### src/rtl/lfsr_random_generator_if.sv
// ============================================================================
// Module : lfsr_random_generator_if
// Brief  : Request/response bundle between a client and the LFSR generator.
// Rev    : 1.0  initial release
// ============================================================================
`default_nettype none

interface lfsr_random_generator_if #(
  parameter int WIDTH = 26
) ();

  logic [WIDTH-1:0] initialFill;
  logic             loadSeed;
  logic             generateNumber;
  logic [WIDTH-1:0] randomNumber;
  logic             numberValid;
  logic             busy;
  logic             periodWrap;

  modport master (
    output initialFill, loadSeed, generateNumber,
    input  randomNumber, numberValid, busy, periodWrap
  );

  modport slave (
    input  initialFill, loadSeed, generateNumber,
    output randomNumber, numberValid, busy, periodWrap
  );

endinterface

`default_nettype wire

### src/rtl/lfsr_random_generator.sv
// ============================================================================
// Module : lfsr_random_generator
// Brief  : Galois LFSR producing one number per request after STEPS shifts.
//          Optional macro LFSR_LOCKUP_GUARD_EN replaces an all-zero seed.
// Rev    : 1.0  initial release
// ============================================================================
`default_nettype none

module lfsr_random_generator #(
  parameter int               WIDTH        = 26,
  parameter logic [WIDTH-1:0] TAPS         = 26'h3880000,
  parameter int               STEPS        = 1,
  parameter logic [WIDTH-1:0] DEFAULT_SEED = 1
) (
  input  wire                      clock,
  input  wire                      resetN,
  lfsr_random_generator_if.slave   bus
);

  localparam logic [0:0] c_stateIdle  = 1'b0;
  localparam logic [0:0] c_stateShift = 1'b1;
  localparam logic [7:0] c_lastCount  = 8'(STEPS - 1);

  logic [0:0]       r_fsmState;
  logic [0:0]       w_fsmNext;
  logic [7:0]       r_counter;
  logic [WIDTH-1:0] r_lfsrState;
  logic [WIDTH-1:0] r_seed;
  logic [WIDTH-1:0] r_randomNumber;
  logic             r_numberValid;
  logic             r_periodWrap;
  logic             r_wrapSeen;

  logic             w_doLoad;
  logic             w_doStart;
  logic             w_doStep;
  logic             w_doFinish;
  logic             w_busy;
  logic [WIDTH-1:0] w_nextLfsr;
  logic [WIDTH-1:0] w_fillValue;
  logic             w_hitSeed;

  function automatic logic [WIDTH-1:0] lfsrStep(input logic [WIDTH-1:0] s);
    return (s >> 1) ^ (s[0] ? TAPS : '0);
  endfunction

  assign w_nextLfsr = lfsrStep(r_lfsrState);
  assign w_hitSeed  = (w_nextLfsr == r_seed);

`ifdef LFSR_LOCKUP_GUARD_EN
  // An all-zero state would never leave zero, so substitute the default seed.
  assign w_fillValue = (bus.initialFill == '0) ? DEFAULT_SEED : bus.initialFill;
`else
  assign w_fillValue = bus.initialFill;
`endif

  always_ff @(posedge clock or negedge resetN) begin
    if (!resetN) begin
      r_fsmState <= c_stateIdle;
    end else begin
      r_fsmState <= w_fsmNext;
    end
  end

  always_comb begin
    w_fsmNext = r_fsmState;
    case (r_fsmState)
      c_stateIdle: begin
        if (!bus.loadSeed && bus.generateNumber) begin
          w_fsmNext = c_stateShift;
        end
      end
      c_stateShift: begin
        if (bus.loadSeed || (r_counter == 8'd0)) begin
          w_fsmNext = c_stateIdle;
        end
      end
      default: w_fsmNext = c_stateIdle;
    endcase
  end

  // The first SHIFT cycle is not reported as busy, so STEPS=1 never shows busy.
  always_comb begin
    w_doLoad   = 1'b0;
    w_doStart  = 1'b0;
    w_doStep   = 1'b0;
    w_doFinish = 1'b0;
    w_busy     = 1'b0;
    case (r_fsmState)
      c_stateIdle: begin
        w_doLoad  = bus.loadSeed;
        w_doStart = !bus.loadSeed && bus.generateNumber;
      end
      c_stateShift: begin
        w_doLoad   = bus.loadSeed;
        w_doStep   = !bus.loadSeed;
        w_doFinish = !bus.loadSeed && (r_counter == 8'd0);
        w_busy     = (r_counter != c_lastCount);
      end
      default: begin
        w_doLoad = 1'b0;
      end
    endcase
  end

  always_ff @(posedge clock or negedge resetN) begin
    if (!resetN) begin
      r_lfsrState    <= DEFAULT_SEED;
      r_seed         <= DEFAULT_SEED;
      r_randomNumber <= DEFAULT_SEED;
      r_counter      <= 8'd0;
      r_numberValid  <= 1'b0;
      r_periodWrap   <= 1'b0;
      r_wrapSeen     <= 1'b0;
    end else begin
      r_numberValid <= 1'b0;
      r_periodWrap  <= 1'b0;
      if (w_doLoad) begin
        r_lfsrState <= w_fillValue;
        r_seed      <= w_fillValue;
        r_wrapSeen  <= 1'b0;
      end else if (w_doStart) begin
        r_counter  <= c_lastCount;
        r_wrapSeen <= 1'b0;
      end else if (w_doStep) begin
        r_lfsrState <= w_nextLfsr;
        r_counter   <= r_counter - 8'd1;
        r_wrapSeen  <= r_wrapSeen | w_hitSeed;
        if (w_doFinish) begin
          r_randomNumber <= w_nextLfsr;
          r_numberValid  <= 1'b1;
          r_periodWrap   <= r_wrapSeen | w_hitSeed;
        end
      end
    end
  end

  assign bus.randomNumber = r_randomNumber;
  assign bus.numberValid  = r_numberValid;
  assign bus.periodWrap   = r_periodWrap;
  assign bus.busy         = w_busy;

endmodule

`default_nettype wire

### src/flat_wrapper.sv
// flat-port wrapper written by rule: the top's interface ports become plain ports
module lfsr_random_generator_flat 
#(
  parameter int               WIDTH        = 26,
  parameter logic [WIDTH-1:0] TAPS         = 26'h3880000,
  parameter int               STEPS        = 1,
  parameter logic [WIDTH-1:0] DEFAULT_SEED = 1
)
  (clock, resetN, bus_initialFill, bus_loadSeed, bus_generateNumber, bus_randomNumber, bus_numberValid, bus_busy, bus_periodWrap);
  lfsr_random_generator_if #(.WIDTH(WIDTH)) bus_i ();
  input  wire clock;
  input  wire resetN;
  input wire logic [$bits(bus_i.initialFill)-1:0] bus_initialFill;
  input wire logic [$bits(bus_i.loadSeed)-1:0] bus_loadSeed;
  input wire logic [$bits(bus_i.generateNumber)-1:0] bus_generateNumber;
  output wire logic [$bits(bus_i.randomNumber)-1:0] bus_randomNumber;
  output wire logic [$bits(bus_i.numberValid)-1:0] bus_numberValid;
  output wire logic [$bits(bus_i.busy)-1:0] bus_busy;
  output wire logic [$bits(bus_i.periodWrap)-1:0] bus_periodWrap;
  assign bus_i.initialFill = bus_initialFill;
  assign bus_i.loadSeed = bus_loadSeed;
  assign bus_i.generateNumber = bus_generateNumber;
  assign bus_randomNumber = bus_i.randomNumber;
  assign bus_numberValid = bus_i.numberValid;
  assign bus_busy = bus_i.busy;
  assign bus_periodWrap = bus_i.periodWrap;
  lfsr_random_generator #(.WIDTH(WIDTH), .TAPS(TAPS), .STEPS(STEPS), .DEFAULT_SEED(DEFAULT_SEED)) u_core (.clock(clock), .resetN(resetN), .bus(bus_i));
endmodule
### config.mk
export PLATFORM = asap7
export DESIGN_NAME = lfsr_random_generator_flat
export DESIGN_NICKNAME = d
export VERILOG_FILES = /design/src/rtl/lfsr_random_generator_if.sv /design/src/rtl/lfsr_random_generator.sv /design/src/flat_wrapper.sv
export SDC_FILE = /design/constraint.sdc
export NUM_CORES = 1
export LEC_CHECK = 0
export ABC_AREA = 1
export BUFFER_PORTS_ARGS = -buffer_cell BUFx2_ASAP7_75t_R
export CAP_MARGIN = 15
export CORE_MARGIN = 1.5
export CORE_UTILIZATION = 59
export CORNER = BC
export DETAILED_ROUTE_END_ITERATION = 16
export PLACE_DENSITY_LB_ADDON = 0.3
export SLEW_MARGIN = 30
export SYNTH_ARGS = -nofsm -noshare
export SYNTH_HDL_FRONTEND = slang
export SYNTH_SLANG_ARGS = --single-unit
### constraint.sdc
# times in ps, capacitances in fF
create_clock -name clock -period 200 [get_ports clock]
set_input_delay 10 -clock clock [delete_from_list [all_inputs] [get_ports clock]]
set_output_delay 10 -clock clock [all_outputs]
set_load 2 [all_outputs]
### asap7_excerpts/config.mk
# Some lines of asap7/config.mk
# The design's config.mk overrides what is set with ?=.
export DONT_USE_CELLS          = *x1p*_ASAP7* *xp*_ASAP7*
export DONT_USE_CELLS          += SDF* ICG*
export MIN_ROUTING_LAYER       ?= M2
export MIN_CLK_ROUTING_LAYER   ?= M4
export MAX_ROUTING_LAYER       ?= M7
### asap7_excerpts/tech.lef
# Some lines of asap7/lef/asap7_tech_1x_201209.lef
LAYER M1
  TYPE ROUTING ;
  DIRECTION VERTICAL ;
  PITCH 0.036 ;
  WIDTH 0.018 ;
END M1
LAYER M2
  TYPE ROUTING ;
  DIRECTION HORIZONTAL ;
  WIDTH 0.018 ;
  PITCH 0.045 0.036 ;
END M2
LAYER M3
  TYPE ROUTING ;
  DIRECTION VERTICAL ;
  PITCH 0.036 ;
  WIDTH 0.018 ;
END M3
LAYER M4
  TYPE ROUTING ;
  DIRECTION HORIZONTAL ;
  PITCH 0.048 ;
  WIDTH 0.024 ;
END M4
LAYER M5
  TYPE ROUTING ;
  DIRECTION VERTICAL ;
  PITCH 0.048 ;
  WIDTH 0.024 ;
END M5
LAYER M6
  TYPE ROUTING ;
  DIRECTION HORIZONTAL ;
  PITCH 0.064 ;
  WIDTH 0.032 ;
END M6
LAYER M7
  TYPE ROUTING ;
  DIRECTION VERTICAL ;
  PITCH 0.064 ;
  WIDTH 0.032 ;
  TYPE ROUTING ;
  DIRECTION VERTICAL ;
END M7
# Some lines of asap7/lef/asap7sc7p5t_28_R_1x_220121a.lef
SITE asap7sc7p5t
  CLASS CORE ;
  SIZE 0.054 BY 0.270 ;
END asap7sc7p5t
### asap7_excerpts/setRC.tcl
# Some lines of asap7/setRC.tcl
# kohm/um and fF/um, for estimates until the routed wires are extracted.
set_layer_rc -layer M2 -resistance 4.62311E-02 -capacitance 1.84542E-01
set_layer_rc -layer M3 -resistance 3.63251E-02 -capacitance 1.53955E-01
set_layer_rc -layer M4 -resistance 2.03083E-02 -capacitance 1.89434E-01
set_layer_rc -layer M5 -resistance 1.93005E-02 -capacitance 1.71593E-01
set_layer_rc -layer M6 -resistance 1.18619E-02 -capacitance 1.76146E-01
set_layer_rc -layer M7 -resistance 1.25311E-02 -capacitance 1.47030E-01
set_wire_rc -signal -resistance 3.23151E-02 -capacitance 1.73323E-01
set_wire_rc -clock -resistance 5.13971E-02 -capacitance 1.44549E-01
### asap7_excerpts/cells.lib
/* Parts of the Liberty data used for synthesis and timing (excerpt, values as in the source).
   Cells: for some kinds of gate, the type with the most total area after synthesis of run 1. It
   also covers part of the worst setup path after layout of run 1. Some of that path's arcs have
   their delay table, with only the index points near the path's slews and loads. Where several
   tables fit an arc's edges, the slowest sets its delay; tables that set no delay on this path are
   left out. Units and nominal conditions, the same in each file, are given once. Everything else is
   left out. */
/* asap7/lib/NLDM/asap7sc7p5t_INVBUF_RVT_FF_nldm_220122.lib.gz */
library (asap7sc7p5t_INVBUF_RVT_FF_nldm_211120) {
  delay_model : table_lookup;
  capacitive_load_unit (1,ff);
  leakage_power_unit : "1pW";
  time_unit : "1ps";
  voltage_unit : "1V";
  input_threshold_pct_fall : 50;
  input_threshold_pct_rise : 50;
  nom_temperature : 0;
  nom_voltage : 0.77;
  output_threshold_pct_fall : 50;
  output_threshold_pct_rise : 50;
  slew_lower_threshold_pct_fall : 10;
  slew_lower_threshold_pct_rise : 10;
  slew_upper_threshold_pct_fall : 90;
  slew_upper_threshold_pct_rise : 90;
  operating_conditions (PVT_0P77V_0C) {
    process : 1;
    temperature : 0;
    voltage : 0.77;
  }
  lu_table_template (delay_template_7x7_x1) {
    variable_1 : input_net_transition;
    variable_2 : total_output_net_capacitance;
  }
  cell (BUFx3_ASAP7_75t_R) {
    area : 0.08748;
    pin (Y) {
      direction : output;
      function : "A";
      timing () {
        related_pin : "A";
        timing_sense : positive_unate;
        timing_type : combinational;
        cell_rise (delay_template_7x7_x1) {
          index_1 ("5, 10, 20, 40");
          index_2 ("1.44, 2.88");
          values ( \
            "11.5991, 13.2707", \
            "13.1278, 14.7776", \
            "15.8255, 17.495", \
            "19.397, 21.1285" \
          );
        }
      }
    }
    pin (A) {
      direction : input;
      capacitance : 0.693513;
    }
  }
  cell (INVx1_ASAP7_75t_R) {
    area : 0.04374;
    leakage_power () {
      value : 32.6162;
    }
    pin (Y) {
      direction : output;
      function : "!A";
    }
    pin (A) {
      direction : input;
      capacitance : 0.683716;
    }
  }
}
/* asap7/lib/NLDM/asap7sc7p5t_OA_RVT_FF_nldm_211120.lib.gz */
library (asap7sc7p5t_OA_RVT_FF_nldm_211120) {
  lu_table_template (delay_template_7x7_x1) {
    variable_1 : input_net_transition;
    variable_2 : total_output_net_capacitance;
  }
  cell (OAI21x1_ASAP7_75t_R) {
    area : 0.11664;
    pin (Y) {
      direction : output;
      function : "(!A1 * !A2) + (!B)";
      timing () {
        related_pin : "B";
        timing_sense : negative_unate;
        timing_type : combinational;
        when : "(!A1 * A2)";
        cell_rise (delay_template_7x7_x1) {
          index_1 ("10, 20");
          index_2 ("0.72, 1.44");
          values ( \
            "5.77036, 7.0775", \
            "7.50921, 9.28714" \
          );
        }
      }
    }
    pin (A1) {
      direction : input;
      capacitance : 1.23921;
    }
    pin (A2) {
      direction : input;
      capacitance : 1.07892;
    }
    pin (B) {
      direction : input;
      capacitance : 1.37889;
    }
  }
}
/* asap7/lib/NLDM/asap7sc7p5t_SIMPLE_RVT_FF_nldm_211120.lib.gz */
library (asap7sc7p5t_SIMPLE_RVT_FF_nldm_250407) {
  lu_table_template (delay_template_7x7) {
    variable_1 : input_net_transition;
    variable_2 : total_output_net_capacitance;
  }
  cell (AND2x2_ASAP7_75t_R) {
    area : 0.08748;
    cell_leakage_power : 91.3895;
    leakage_power () {
      value : 91.3895;
    }
    pin (Y) {
      direction : output;
      function : "(A * B)";
    }
    pin (A) {
      direction : input;
      capacitance : 0.565527;
    }
    pin (B) {
      direction : input;
      capacitance : 0.577011;
    }
  }
  cell (AND4x2_ASAP7_75t_R) {
    area : 0.11664;
    pin (Y) {
      direction : output;
      function : "(A * B * C * D)";
      timing () {
        related_pin : "B";
        timing_sense : positive_unate;
        timing_type : combinational;
        cell_rise (delay_template_7x7) {
          index_1 ("20, 40");
          index_2 ("2.88, 5.76, 11.52");
          values ( \
            "31.3066, 36.6259, 45.605", \
            "35.1173, 40.4947, 49.5146" \
          );
        }
      }
    }
    pin (A) {
      direction : input;
      capacitance : 0.656848;
    }
    pin (B) {
      direction : input;
      capacitance : 0.613642;
    }
    pin (C) {
      direction : input;
      capacitance : 0.611367;
    }
    pin (D) {
      direction : input;
      capacitance : 0.629098;
    }
  }
  cell (NAND3x2_ASAP7_75t_R) {
    area : 0.2916;
    pin (Y) {
      direction : output;
      function : "(!A) + (!B) + (!C)";
      timing () {
        related_pin : "A";
        timing_sense : negative_unate;
        timing_type : combinational;
        cell_fall (delay_template_7x7) {
          index_1 ("20, 40, 80");
          index_2 ("2.88, 5.76");
          values ( \
            "10.3867, 14.1111", \
            "12.5646, 17.4799", \
            "14.7026, 21.2163" \
          );
        }
      }
    }
    pin (A) {
      direction : input;
      capacitance : 2.8911;
    }
    pin (B) {
      direction : input;
      capacitance : 2.82094;
    }
    pin (C) {
      direction : input;
      capacitance : 2.6173;
    }
  }
  cell (NOR3x2_ASAP7_75t_R) {
    area : 0.2916;
    pin (Y) {
      direction : output;
      function : "(!A * !B * !C)";
      timing () {
        related_pin : "A";
        timing_sense : negative_unate;
        timing_type : combinational;
        cell_rise (delay_template_7x7) {
          index_1 ("10, 20, 40");
          index_2 ("2.88, 5.76, 11.52");
          values ( \
            "10.1758, 14.1009, 21.7628", \
            "12.5256, 16.9854, 24.6814", \
            "15.5213, 21.2357, 30.4601" \
          );
        }
      }
    }
    pin (A) {
      direction : input;
      capacitance : 2.90047;
    }
    pin (B) {
      direction : input;
      capacitance : 2.83544;
    }
    pin (C) {
      direction : input;
      capacitance : 2.63188;
    }
  }
}
/* asap7/lib/NLDM/asap7sc7p5t_SEQ_RVT_FF_nldm_220123.lib */
library (asap7sc7p5t_SEQ_RVT_FF_nldm_220123) {
  lu_table_template (delay_template_7x7) {
    variable_1 : input_net_transition;
    variable_2 : total_output_net_capacitance;
  }
  cell (DFFASRHQNx1_ASAP7_75t_R) {
    area : 0.37908;
    leakage_power () {
      value : 190.671;
    }
    pin (QN) {
      direction : output;
      function : "IQN";
      timing () {
        related_pin : "CLK";
        timing_sense : non_unate;
        timing_type : rising_edge;
        cell_rise (delay_template_7x7) {
          index_1 ("10, 20");
          index_2 ("1.44, 2.88");
          values ( \
            "42.001, 47.8334", \
            "44.7092, 50.5411" \
          );
        }
      }
    }
    pin (CLK) {
      direction : input;
      capacitance : 0.503152;
    }
    pin (D) {
      direction : input;
      capacitance : 0.623429;
    }
    pin (RESETN) {
      direction : input;
      capacitance : 0.802909;
    }
    pin (SETN) {
      direction : input;
      capacitance : 1.16446;
    }
    ff (IQN,IQNN) {
      clear : "!SETN";
      clocked_on : "CLK";
      next_state : "!D";
      preset : "!RESETN";
    }
  }
}
* The excerpt's cells in the synthesized netlist of run 1
** Cells by type
- DFFASRHQNx1 :: count 90, total area 34.117 um2
- AND2x2 :: count 51, total area 4.461 um2
- INVx1 :: count 88, total area 3.849 um2
- OAI21x1 :: count 28, total area 3.266 um2
- NAND3x2 :: count 2, total area 0.583 um2
- NOR3x2 :: count 1, total area 0.292 um2
- AND4x2 :: count 2, total area 0.233 um2
- types not in the excerpt (20) :: count 179, total area 20.631 um2
- total :: count 441, total area 67.432 um2

* Slew, load and delay along the final worst setup path of run 1
Loads are pin plus wire capacitance. Wire resistance can move a delay away from a plain table lookup.
** Start of the path
- Path kind :: reg-to-reg
- Launch clock arrival :: 47.3 ps
** Arcs
- DFFASRHQNx1 :: arc CLK to QN, edges rise to rise, input wire delay 0.0 ps, input transition 19.4 ps, fanout 3, load capacitance 2.37 fF, arc delay 48.1 ps, arrival at the output 95.4 ps
- AND4x2 :: arc B to Y, edges rise to rise, input wire delay 0.4 ps, input transition 24.6 ps, fanout 3, load capacitance 4.64 fF, arc delay 35.2 ps, arrival at the output 131.0 ps
- NAND3x2 :: arc A to Y, edges rise to fall, input wire delay 0.5 ps, input transition 22.8 ps, fanout 3, load capacitance 4.86 fF, arc delay 13.2 ps, arrival at the output 144.7 ps
- NOR3x2 :: arc A to Y, edges fall to rise, input wire delay 0.4 ps, input transition 19.5 ps, fanout 3, load capacitance 4.49 fF, arc delay 14.6 ps, arrival at the output 159.8 ps
- BUFx3 :: arc A to Y, edges rise to rise, input wire delay 0.3 ps, input transition 22.3 ps, fanout 1, load capacitance 1.10 fF, arc delay 15.8 ps, arrival at the output 175.9 ps
- BUFx3 :: arc A to Y, edges rise to rise, input wire delay 0.1 ps, input transition 6.1 ps, fanout 2, load capacitance 2.72 fF, arc delay 13.3 ps, arrival at the output 189.4 ps
- BUFx6f :: arc A to Y, edges rise to rise, input wire delay 0.2 ps, input transition 8.9 ps, fanout 15, load capacitance 19.84 fF, arc delay 19.0 ps, arrival at the output 208.6 ps
- NAND2x1 :: arc B to Y, edges rise to fall, input wire delay 5.0 ps, input transition 29.5 ps, fanout 1, load capacitance 1.48 fF, arc delay 11.1 ps, arrival at the output 224.7 ps
- OAI21x1 :: arc B to Y, edges fall to rise, input wire delay 0.1 ps, input transition 14.6 ps, fanout 1, load capacitance 1.01 fF, arc delay 7.1 ps, arrival at the output 232.0 ps
** At the end point
- Arrival time :: 232.1 ps
- Required time :: 233.9 ps
- Slack :: 1.7 ps

==> results of run 1 <==
==> metrics by stage <==
step / setup TNS [ps] / util, % / hold slack (ps) / instance area, um2
6_report: 0 / 75.62 / 1.893 / 84.71
5_1_grt: -1.866 / 75.62 / 0.6664 / 84.71
4_1_cts: -3.491 / 75.36 / 0.9841 / 84.42
3_5_place_dp: 0 / 69.37 / 23.28 / 77.71
3_3_place_gp: 0 / 69.37 / 23.25 / 77.71
2_1_floorplan: 0 / - / -15.79 / 71.33
==> repair_timing <==
| item | in CTS | in global routing |
|---|---|---|
| hold endpoints to repair | 73 | 0 |
| gates cloned | 0 | 0 |
| hold buffers | 57 | 0 |
| pin swaps | 2 | 2 |
| setup endpoints to repair | 1 | 1 |
| resized for setup | 2 | 0 |
| setup buffers | 5 | 5 |
==> layout by cell type (no fill, tap or decap) <==
| cell | count |
|---|---|
| OAI22x1 | 3 |
| TIEHIx1 | 90 |
| NAND2x2 | 1 |
| NOR2x1 | 9 |
| XOR2x2 | 16 |
| AND2x2 | 51 |
| INVx3 | 1 |
| OR2x2 | 1 |
| AO221x1 | 26 |
| NAND3x2 | 2 |
| NOR2x2 | 3 |
| NOR3x1 | 2 |
| NOR3x2 | 1 |
| INVx5 | 1 |
| AO21x1 | 34 |
| BUFx3 | 21 |
| XNOR2x2 | 16 |
| INVx2 | 1 |
| NAND3x1 | 6 |
| AND4x2 | 2 |
| INVx1 | 88 |
| BUFx6f | 4 |
| BUFx12 | 3 |
| AND3x1 | 1 |
| BUFx2 | 115 |
| BUFx8 | 1 |
| AOI21x1 | 3 |
| BUFx4 | 9 |
| OA21x2 | 2 |
| NAND2x1 | 36 |
| DFFASRHQNx1 | 90 |
| OAI21x1 | 28 |
==> report_power, final <==
group          internal [mW]  total, mW  switching [mW]  leakage (nW)
combinational          0.589       1.25           0.657          27.9
clock                  0.244      0.474           0.230          1.70
sequential             0.848       1.01           0.166          10.3
total                   1.68       2.73            1.05          39.9
==> registers in the layout, indices dropped and copies added, names as in the netlist <==
| signal | cells |
|---|---|
| u_core.bus.numberValid | 1 |
| u_core.r_lfsrState | 26 |
| u_core.r_counter | 8 |
| u_core.r_fsmState | 1 |
| u_core.bus.periodWrap | 1 |
| u_core.r_wrapSeen | 1 |
| u_core.bus.randomNumber | 26 |
| u_core.r_seed | 26 |
==> critical path: stages (launching register included) <==
cell	delay (ps)
DFFASRHQNx1	48
AND4x2	35
NAND3x2	13
NOR3x2	15
BUFx3	16
BUFx3	13
BUFx6f	19
NAND2x1	11
OAI21x1	7
==> final cells by class <==
class                           instances  area (um2)  area share [%]
Timing Repair Buffer                  139       10.73           12.67
Clock buffer                           14       1.866           2.203
Inverter                               89       3.907           4.613
Sequential cell                        90       34.12           40.28
Multi-Input combinational cell        243       27.70           32.70
Clock inverter                          2      0.1750          0.2065
Tap cell                               78       2.274           2.685
Tie cell                               90       3.937           4.647
==> routing by layer <==
| layer | part of all wire [%] | vias up | global-route usage [%] | wire length (um) |
|---|---|---|---|---|
| M7 | 0 | - | 0 | 0 |
| M6 | 0 | 0 | 0 | 0 |
| M5 | 3.1 | 0 | 2.773 | 42 |
| M4 | 13 | 38 | 2.371 | 173 |
| M3 | 50 | 349 | 17.98 | 679 |
| M2 | 34 | 2549 | 20.29 | 456 |
| M1 | - | 1734 | - | - |
==> worst max-delay path by stage <==
stage | slack (ps) | to | cells after the start
after floorplan | 18 | u_core.bus.randomNumber[10] | 7
after global placement | 14 | u_core.bus.randomNumber[22] | 7
after detailed placement | 11 | u_core.bus.randomNumber[21] | 7
after CTS | -3 | bus_busy | 6
after global routing | -1 | u_core.bus.randomNumber[9] | 8
final | 2 | u_core.bus.randomNumber[9] | 8
==> cell families after synthesis <==
family                 after synthesis  synth area share [%]
XOR/XNOR                            32                 7.611
AND/OR/NAND/NOR                    115                 17.04
AO/OA/AOI/OAI                       96                 16.35
buffers and inverters              107                 8.346
flip-flops                          90                 50.59
other                                1               0.06486
==> results.toml, run 1 <==
[grt]
gr-total-overflow = 0
grt_pass1_wl_um = 2209
grt_max_degree = 54
track_usage_pct = 8.864
grt_pass1_vias = 4473

[timing]
fmax_ghz = 5.043
skew_ps = 3.224
hold_violations = 0
fin_crit_sh_pct = 99.14
timing.slew.headroom_pct = 81.02
fin_crit_ps = 198.3
worst_pin_slew_ps = 60.73
layout_setup_ws_ps = 1.717
report.final.slew_viol_count = 0
setup_viol = 0

[placed_design]
port_buffers = 58
dp_cells = 663
place_ws_ps = 10.63
dpl.hpwl_um = 949.6
routabilityCongestion = 0.5389

[routing]
drt_pre_antenna_iters = 4
antenna_left = 0
wl_per_cell_um = 1.813
drc_errors = 0
drt_iter0_markers = 152
wl_um = 1351
viasPerCell = 6.268
num_vias = 4670

[clocking]
htreeDepth = 3
cts_sinks = 90
cts_tree = "built"
cts.reportedPaths.clkPinSlew_ps = 20
root_buffer = "BUFx4"
cts-buffers-inserted = 9
insertion_delay_ps = 48
clockBufferDepth = 2

[yosys]
netlist.top_cell.by_area = "DFFASRHQNx1"
synthCells = 441
ys_top_cells_by_count = "DFFASRHQNx1, INVx1, AND2x2"
yosys_most_used_dff = "DFFASRHQNx1"
yosys_warnings = 1
synth.area.top_cells = "DFFASRHQNx1, AND2x2, INVx1"
syn_avg_cell_area_um2 = 0.1529
syn-cell-area_um2 = 67.43
async_reset_ff_share_pct = 100.0
ys_seq_elements = 90
synth_cell_types = 27
yosysMostFrequentCell = "DFFASRHQNx1"
synth_top_area_share_pct = 50.59
seq_area_frac_synth_pct = 50.59

[setup_path]
timing.rr.end = "u_core.bus.randomNumber[9]"
crit_fanout = 15
r2r_slack_ps = 2
crit_start = "u_core.r_counter[2]"
cp.required_ps = 234
critPathArrivalTime_ps = 232
critical_path_class = "flip-flop to flip-flop"
critical_path.startpoint_type = "flip-flop"
rr_startpoint = "u_core.r_counter[2]"
reg2regPathDepth = 8
end_kind = "flip-flop"

[finish]
final_nets = 692
final_cells = 745
area_growth_pct = 25.62
fillers = 557
antenna_cells = 0
final_layout_size_suffix_gt1_share_pct = 37.63

[worst_hold_path]
worstHoldPathCells = 5
min-delay-start = "bus_generateNumber"
min_to = "u_core.r_wrapSeen"
worstHoldPathType = "primary input to flip-flop"

[flow_run]
maxCapViolCount = 0

[floorplan]
initial_core_util_pct = 60.20
core_area_um2 = 112.0
die_area_um2 = 187.4
io_pins = 59
die_h_um = 13.69
num_rows = 39
die_width_um = 13.69

[power]
ir_drop_mv = 14.99
p_per_area_nw_per_um2 = 32270
totalPowerFinal_mw = 2.734
leakagePower_nw = 39.90

[run_status]
status = "finished clean"
Power figures use the tool's default switching activity.
==> run 2: changes to the inputs <==
- CAP_MARGIN: 15 -> not set
- CORE_ASPECT_RATIO: not set -> 0.6
==> run 2 against run 1 <==
  * Utilization decreased by 1.3 points
  * Clock skew increased by 0.24 ps
  * Global-route usage increased by 0.12 points
  * Clock power decreased by 21%
  * Largest cell class unchanged
==> results.toml, run 2 (synthesized netlist as in run 1, its figures left out) <==
[run_status]
status = "finished clean"

[floorplan]
die_h_um = 11.28
die_width_um = 16.80
num_rows = 30
io_pins = 59
core_area_um2 = 111.5
initial_core_util_pct = 60.46
die_area_um2 = 189.5

[routing]
drc_errors = 0
wl_um = 1348
drt_iter0_markers = 168
viasPerCell = 6.517
antenna_left = 0
wl_per_cell_um = 1.877
num_vias = 4679
drt_pre_antenna_iters = 4

[grt]
gr-total-overflow = 0
grt_max_degree = 54
grt_pass1_vias = 4320
track_usage_pct = 8.983
grt_pass1_wl_um = 2189

[setup_path]
end_kind = "flip-flop"
critical_path.startpoint_type = "flip-flop"
crit_fanout = 13
critical_path_class = "flip-flop to flip-flop"
cp.required_ps = 234
critPathArrivalTime_ps = 226
cpMaxStageDelayCell = "DFFASRHQNx1"
crit_chain = "BUFx3 > NAND2x2 > NOR2x2 > AND4x2 > NAND3x2 > NOR2x2 > BUFx3 > OAI21x1"
slowest_delay_ps = 45

[timing]
hold_violations = 0
worst_pin_slew_ps = 77.23
fin_crit_ps = 192.5
setup_viol = 0
skew_ps = 3.467
fin_crit_sh_pct = 96.24
layout_setup_ws_ps = 7.512
setup_tns_ps = 0
report.final.slew_viol_count = 0
grt_setup_unrepaired = "no"
fmax_ghz = 5.195
timing.slew.headroom_pct = 75.86

[clocking]
root_buffer = "BUFx4"
cts_tree = "built"
clockBufferDepth = 2
cts.reportedPaths.clkPinSlew_ps = 20
cts-buffers-inserted = 9
cts_sinks = 90
cts_resized = 0
htreeDepth = 3
insertion_delay_ps = 48

[power]
ir_drop_mv = 8.708
totalPowerFinal_mw = 2.582
p_per_area_nw_per_um2 = 31170
leakagePower_nw = 38.37

[placed_design]
dpl.hpwl_um = 942.4
place_ws_ps = 11.54
routabilityCongestion = 0.5794
port_buffers = 58
dp_cells = 644

[finish]
antenna_cells = 0
final_layout_size_suffix_gt1_share_pct = 36.63
final_cell_mix = "BUFx2, DFFASRHQNx1, TIEHIx1, INVx1, AND2x2"
area_growth_pct = 22.85
final_common_cell = "BUFx2"
final_nets = 686
final_cells = 718

[worst_hold_path]
worstHoldPathType = "primary input to flip-flop"

[flow_run]
maxCapViolCount = 0
[run 2: changes by cell type in the layout (fill, tap and decap cells not counted), sizes merged]
cell / change
INV: -2
BUF: -7
[run 2: worst paths after layout]
check / startpoint / to / slack, ps / depth (start not counted)
worst max-delay path: u_core.r_counter[0] / u_core.bus.randomNumber[20] / 8 / 8
worst min-delay path: bus_loadSeed / u_core.r_seed[20] / 3 / 3
worst max register to register: u_core.r_counter[0] / u_core.bus.randomNumber[20] / 8 / 8
worst min register to register: u_core.bus.randomNumber[14] / u_core.bus.randomNumber[14] / 38 / 1
max in group asynchronous: resetN / u_core.bus.randomNumber[0] / 145 / 4
min in group asynchronous: resetN / u_core.r_seed[14] / 4 / 4
[run 2: timing repair]
action / 4_1_cts / 5_1_grt
hold endpoints to repair: 77 / 0
setup endpoints to repair: 1 / 3
setup buffers: 2 / 2
pin swaps: 0 / 2
cloned: 0 / 0
hold buffers: 57 / 0
[run 2: critical path: cells and delay by family (launching register included)]
kind                   cells  cell delay (ps)
buffers and inverters      2               45
AND/OR/NAND/NOR            5               68
flip-flops                 1               45
AO/OA/AOI/OAI              1               13
[run 2: final cells by class]
type	count	area (um2)
flip-flops and latches	90	34.12
fillers	563	28.69
multi-input cells	243	27.64
repair buffers	133	10.07
tie cells	90	3.937
inverters	89	3.907
well taps	60	1.750
clock buffers	13	1.414
[run 2: metal layers]
layer | vias up | GRT usage (%) | wire length, um
M1 | 1719 | - | -
M2 | 2561 | 22.20 | 499
M3 | 353 | 16.65 | 620
M4 | 46 | 3.013 | 189
M5 | 0 | 2.157 | 39
M6 | 0 | 0 | 0
M7 | - | 0 | 0
[run 2: through the flow]
stage          area [um2]  hold WS, ps  util (%)
3_3_place_gp        76.92        26.00     68.97
2_1_floorplan       71.33       -15.79         -
4_1_cts             82.67       0.9932     74.12
6_report            82.84        2.588     74.27
5_1_grt             82.84       0.7096     74.27
3_5_place_dp        76.92        25.64     68.97
[run 2: where the power goes]
group | internal (mW) | switching [mW]
Clock | 0.165 | 0.210
Sequential | 0.848 | 0.171
Combinational | 0.553 | 0.634
Total | 1.57 | 1.02
==> run 3: changes to the inputs <==
- ABC_AREA: 1 -> not set
==> run 3 against run 2 <==
  * The run now ends with setup timing unresolved
  * Worst hold slack improved by 4.6 ps
  * Utilization is 6.0 points higher
  * Sequential share of layout area fell by 1.5 points
  * Synthesized cell count is 0.23% lower
  * Area after synthesis decreased by 1.7%
  * Die area fell by 1.3%
  * Combinational power is essentially flat
  * Clock power grew 5.3%
  * Non-clock buffer count increased by 63
  * Critical path depth down 2
==> results.toml, run 3 <==
[run_status]
status = "finished, violations left"
violations = "setup timing"

[setup_path]
end_kind = "output port"
path_buf_inv = 2
cpMaxStageDelayCell = "DFFASRHQNx1"
crit_chain = "AND4x2 > AND4x2 > AND2x4 > BUFx6f > NOR2x2 > BUFx3"
critical_path_class = "flip-flop to output port"
critPathMostFrequentCell = "AND4x2"
crit_fanout = 2
critPathTopFamily = "simple AND/OR/NAND/NOR gates"
cp.required_ps = 190
critPathArrivalTime_ps = 204
slowest_delay_ps = 47
critical_path.startpoint_type = "flip-flop"

[clocking]
cts.reportedPaths.clkPinSlew_ps = 22
root_buffer = "BUFx4"
clockBufferDepth = 2
cts-buffers-inserted = 9
htreeDepth = 3
insertion_delay_ps = 50
cts_tree = "built"
cts_sinks = 90

[timing]
fin_crit_ps = 214.2
hold_violations = 0
hold_slack_ps = 7.219
layout_setup_ws_ps = -14.22
skew_ps = 3.775
fin_crit_sh_pct = 107.1
timing.slew.headroom_pct = 61.32
fmax_ghz = 4.668
setup_viol = 17
grt_setup_unrepaired = "yes"
setup_tns_ps = -58.83
report.final.slew_viol_count = 0
worst_pin_slew_ps = 123.8

[power]
leakagePower_nw = 40.81
p_sw_share_pct = 34.98
power.switching_mw = 0.8764
clockPowerShare_pct = 15.8
pwr-share-comb_pct = 47.0
ir_drop_mv = 7.689
p_int_mw = 1.629
seq_power_share_pct = 37.3
p_per_area_nw_per_um2 = 29180

[placed_design]
dp_cells = 635
port_buffers = 58
routabilityCongestion = 0.5801
dpl.hpwl_um = 938.6

[floorplan]
die_width_um = 16.68
die_area_um2 = 187.0
io_pins = 59
core_area_um2 = 107.0
die_h_um = 11.21
num_rows = 29
initial_core_util_pct = 61.97

[routing]
wl_um = 1425
antenna_left = 0
drc_errors = 0
wl_per_cell_um = 1.851
viasPerCell = 6.526
num_vias = 5025
drt_iter0_markers = 148
drt_pre_antenna_iters = 4

[finish]
final_cells = 770
antenna_cells = 0
area_growth_pct = 29.54
final_cell_mix = "BUFx2, DFFASRHQNx1, TIEHIx1, AO21x1, INVx1"
final_layout_size_suffix_gt1_share_pct = 44.10
final_nets = 737
final_common_cell = "BUFx2"

[grt]
grt_use_m2_pct = 22.77
use_m3_pct = 18.91
grt_pass1_wl_um = 2310
gr-total-overflow = 0
track_usage_pct = 9.552
grt_max_degree = 71
grt_pass1_vias = 4686
gr-usage-m4_pct = 2.908
grt-busiest-layer = "M2"

[yosys]
ys_top_cells_by_count = "DFFASRHQNx1, AO21x1, INVx1"
synth_cell_types = 23
yosys_most_used_dff = "DFFASRHQNx1"
syn_avg_cell_area_um2 = 0.1507
synthCells = 440
ys_seq_elements = 90
yosys_warnings = 1
async_reset_ff_share_pct = 100.0
syn-cell-area_um2 = 66.30
seq_area_frac_synth_pct = 51.46
netlist.top_cell.by_area = "DFFASRHQNx1"
synth_top_area_share_pct = 51.46
synth.area.top_cells = "DFFASRHQNx1, AO21x1, XNOR2x2"
yosysMostFrequentCell = "DFFASRHQNx1"

[worst_hold_path]
worstHoldPathType = "primary input to flip-flop"

[flow_run]
maxCapViolCount = 0
-- run 3: cell count changes in the layout (fill, tap and decap cells not counted), sizes merged, moves of 26 or more --
cell | before | now
BUF | 146 | 206
OA211 | 0 | 27
AO221 | 26 | 0
AO21 | 34 | 80
AND2 | 51 | 1
OA21 | 2 | 38
-- run 3: worst min-delay path: stages --
cell and delay, ps:
BUFx2 10, BUFx2 12, BUFx2 12, BUFx2 13, AO21x1 14
-- run 3: logic make-up after synthesis --
kind of cell    share of synthesized area, %
flops                                  51.46
compound gates                         22.52
xor+xnor                               7.016
other cells                          0.06598
buf+inv                                8.137
simple gates                           10.80
-- run 3: through the flow --
step	power, mW	utilization, %	worst slack (ps)	cell area (um2)
finish	2.506	80.28	-14.22	85.88
global route	2.585	80.28	-18.89	85.88
CTS	2.496	79.96	-12.53	85.54
detailed placement	2.026	70.48	7.874	75.39
global placement	2.009	70.48	10.40	75.39
floorplan	1.825	-	-6.046	70.19
-- run 3: repair_timing --
action                     in CTS  in global routing
hold buffers                  110                  1
cloned                          0                  0
setup endpoints to repair       1                 21
hold endpoints to repair       87                  1
gates resized for setup         3                  0
pin swaps                       1                  2
setup buffers                   5                  3
-- run 3: layer usage --
layer | vias to the layer above | routed length, um
M5 | 0 | 42
M2 | 2675 | 486
M6 | 0 | 0
M1 | 1884 | -
M4 | 51 | 214
M3 | 415 | 683
M7 | - | 0
-- run 3: layout make-up --
class | count | area [um2]
clock buffer | 10 | 1.094
tie | 90 | 3.937
clock inverter | 6 | 0.4957
fill | 485 | 21.10
tap | 58 | 1.691
timing repair buffer | 196 | 15.08
sequential | 90 | 34.12
multi-input combinational | 259 | 26.80
inverter | 61 | 2.668
-- run 3: final timing paths --
kind	start	endpoint	slack (ps)	depth (start not counted)
max	u_core.r_counter[2]	bus_busy	-14	6
min	bus_initialFill[18]	u_core.r_seed[18]	7	5
max reg2reg	u_core.r_counter[2]	u_core.bus.randomNumber[6]	-5	7
min reg2reg	u_core.r_counter[6]	u_core.r_counter[6]	42	1
max in group asynchronous	resetN	u_core.r_seed[25]	145	5
min in group asynchronous	resetN	u_core.bus.randomNumber[0]	10	5
-- run 3: power groups by stage --
stage	Clock, mW	Sequential (mW)	Combinational (mW)
final	0.395	0.934	1.18
after global routing	0.414	0.942	1.23
after CTS	0.395	0.933	1.17
after detailed placement	0	0.951	1.07
after global placement	0	0.949	1.06
after floorplan	0	0.956	0.869
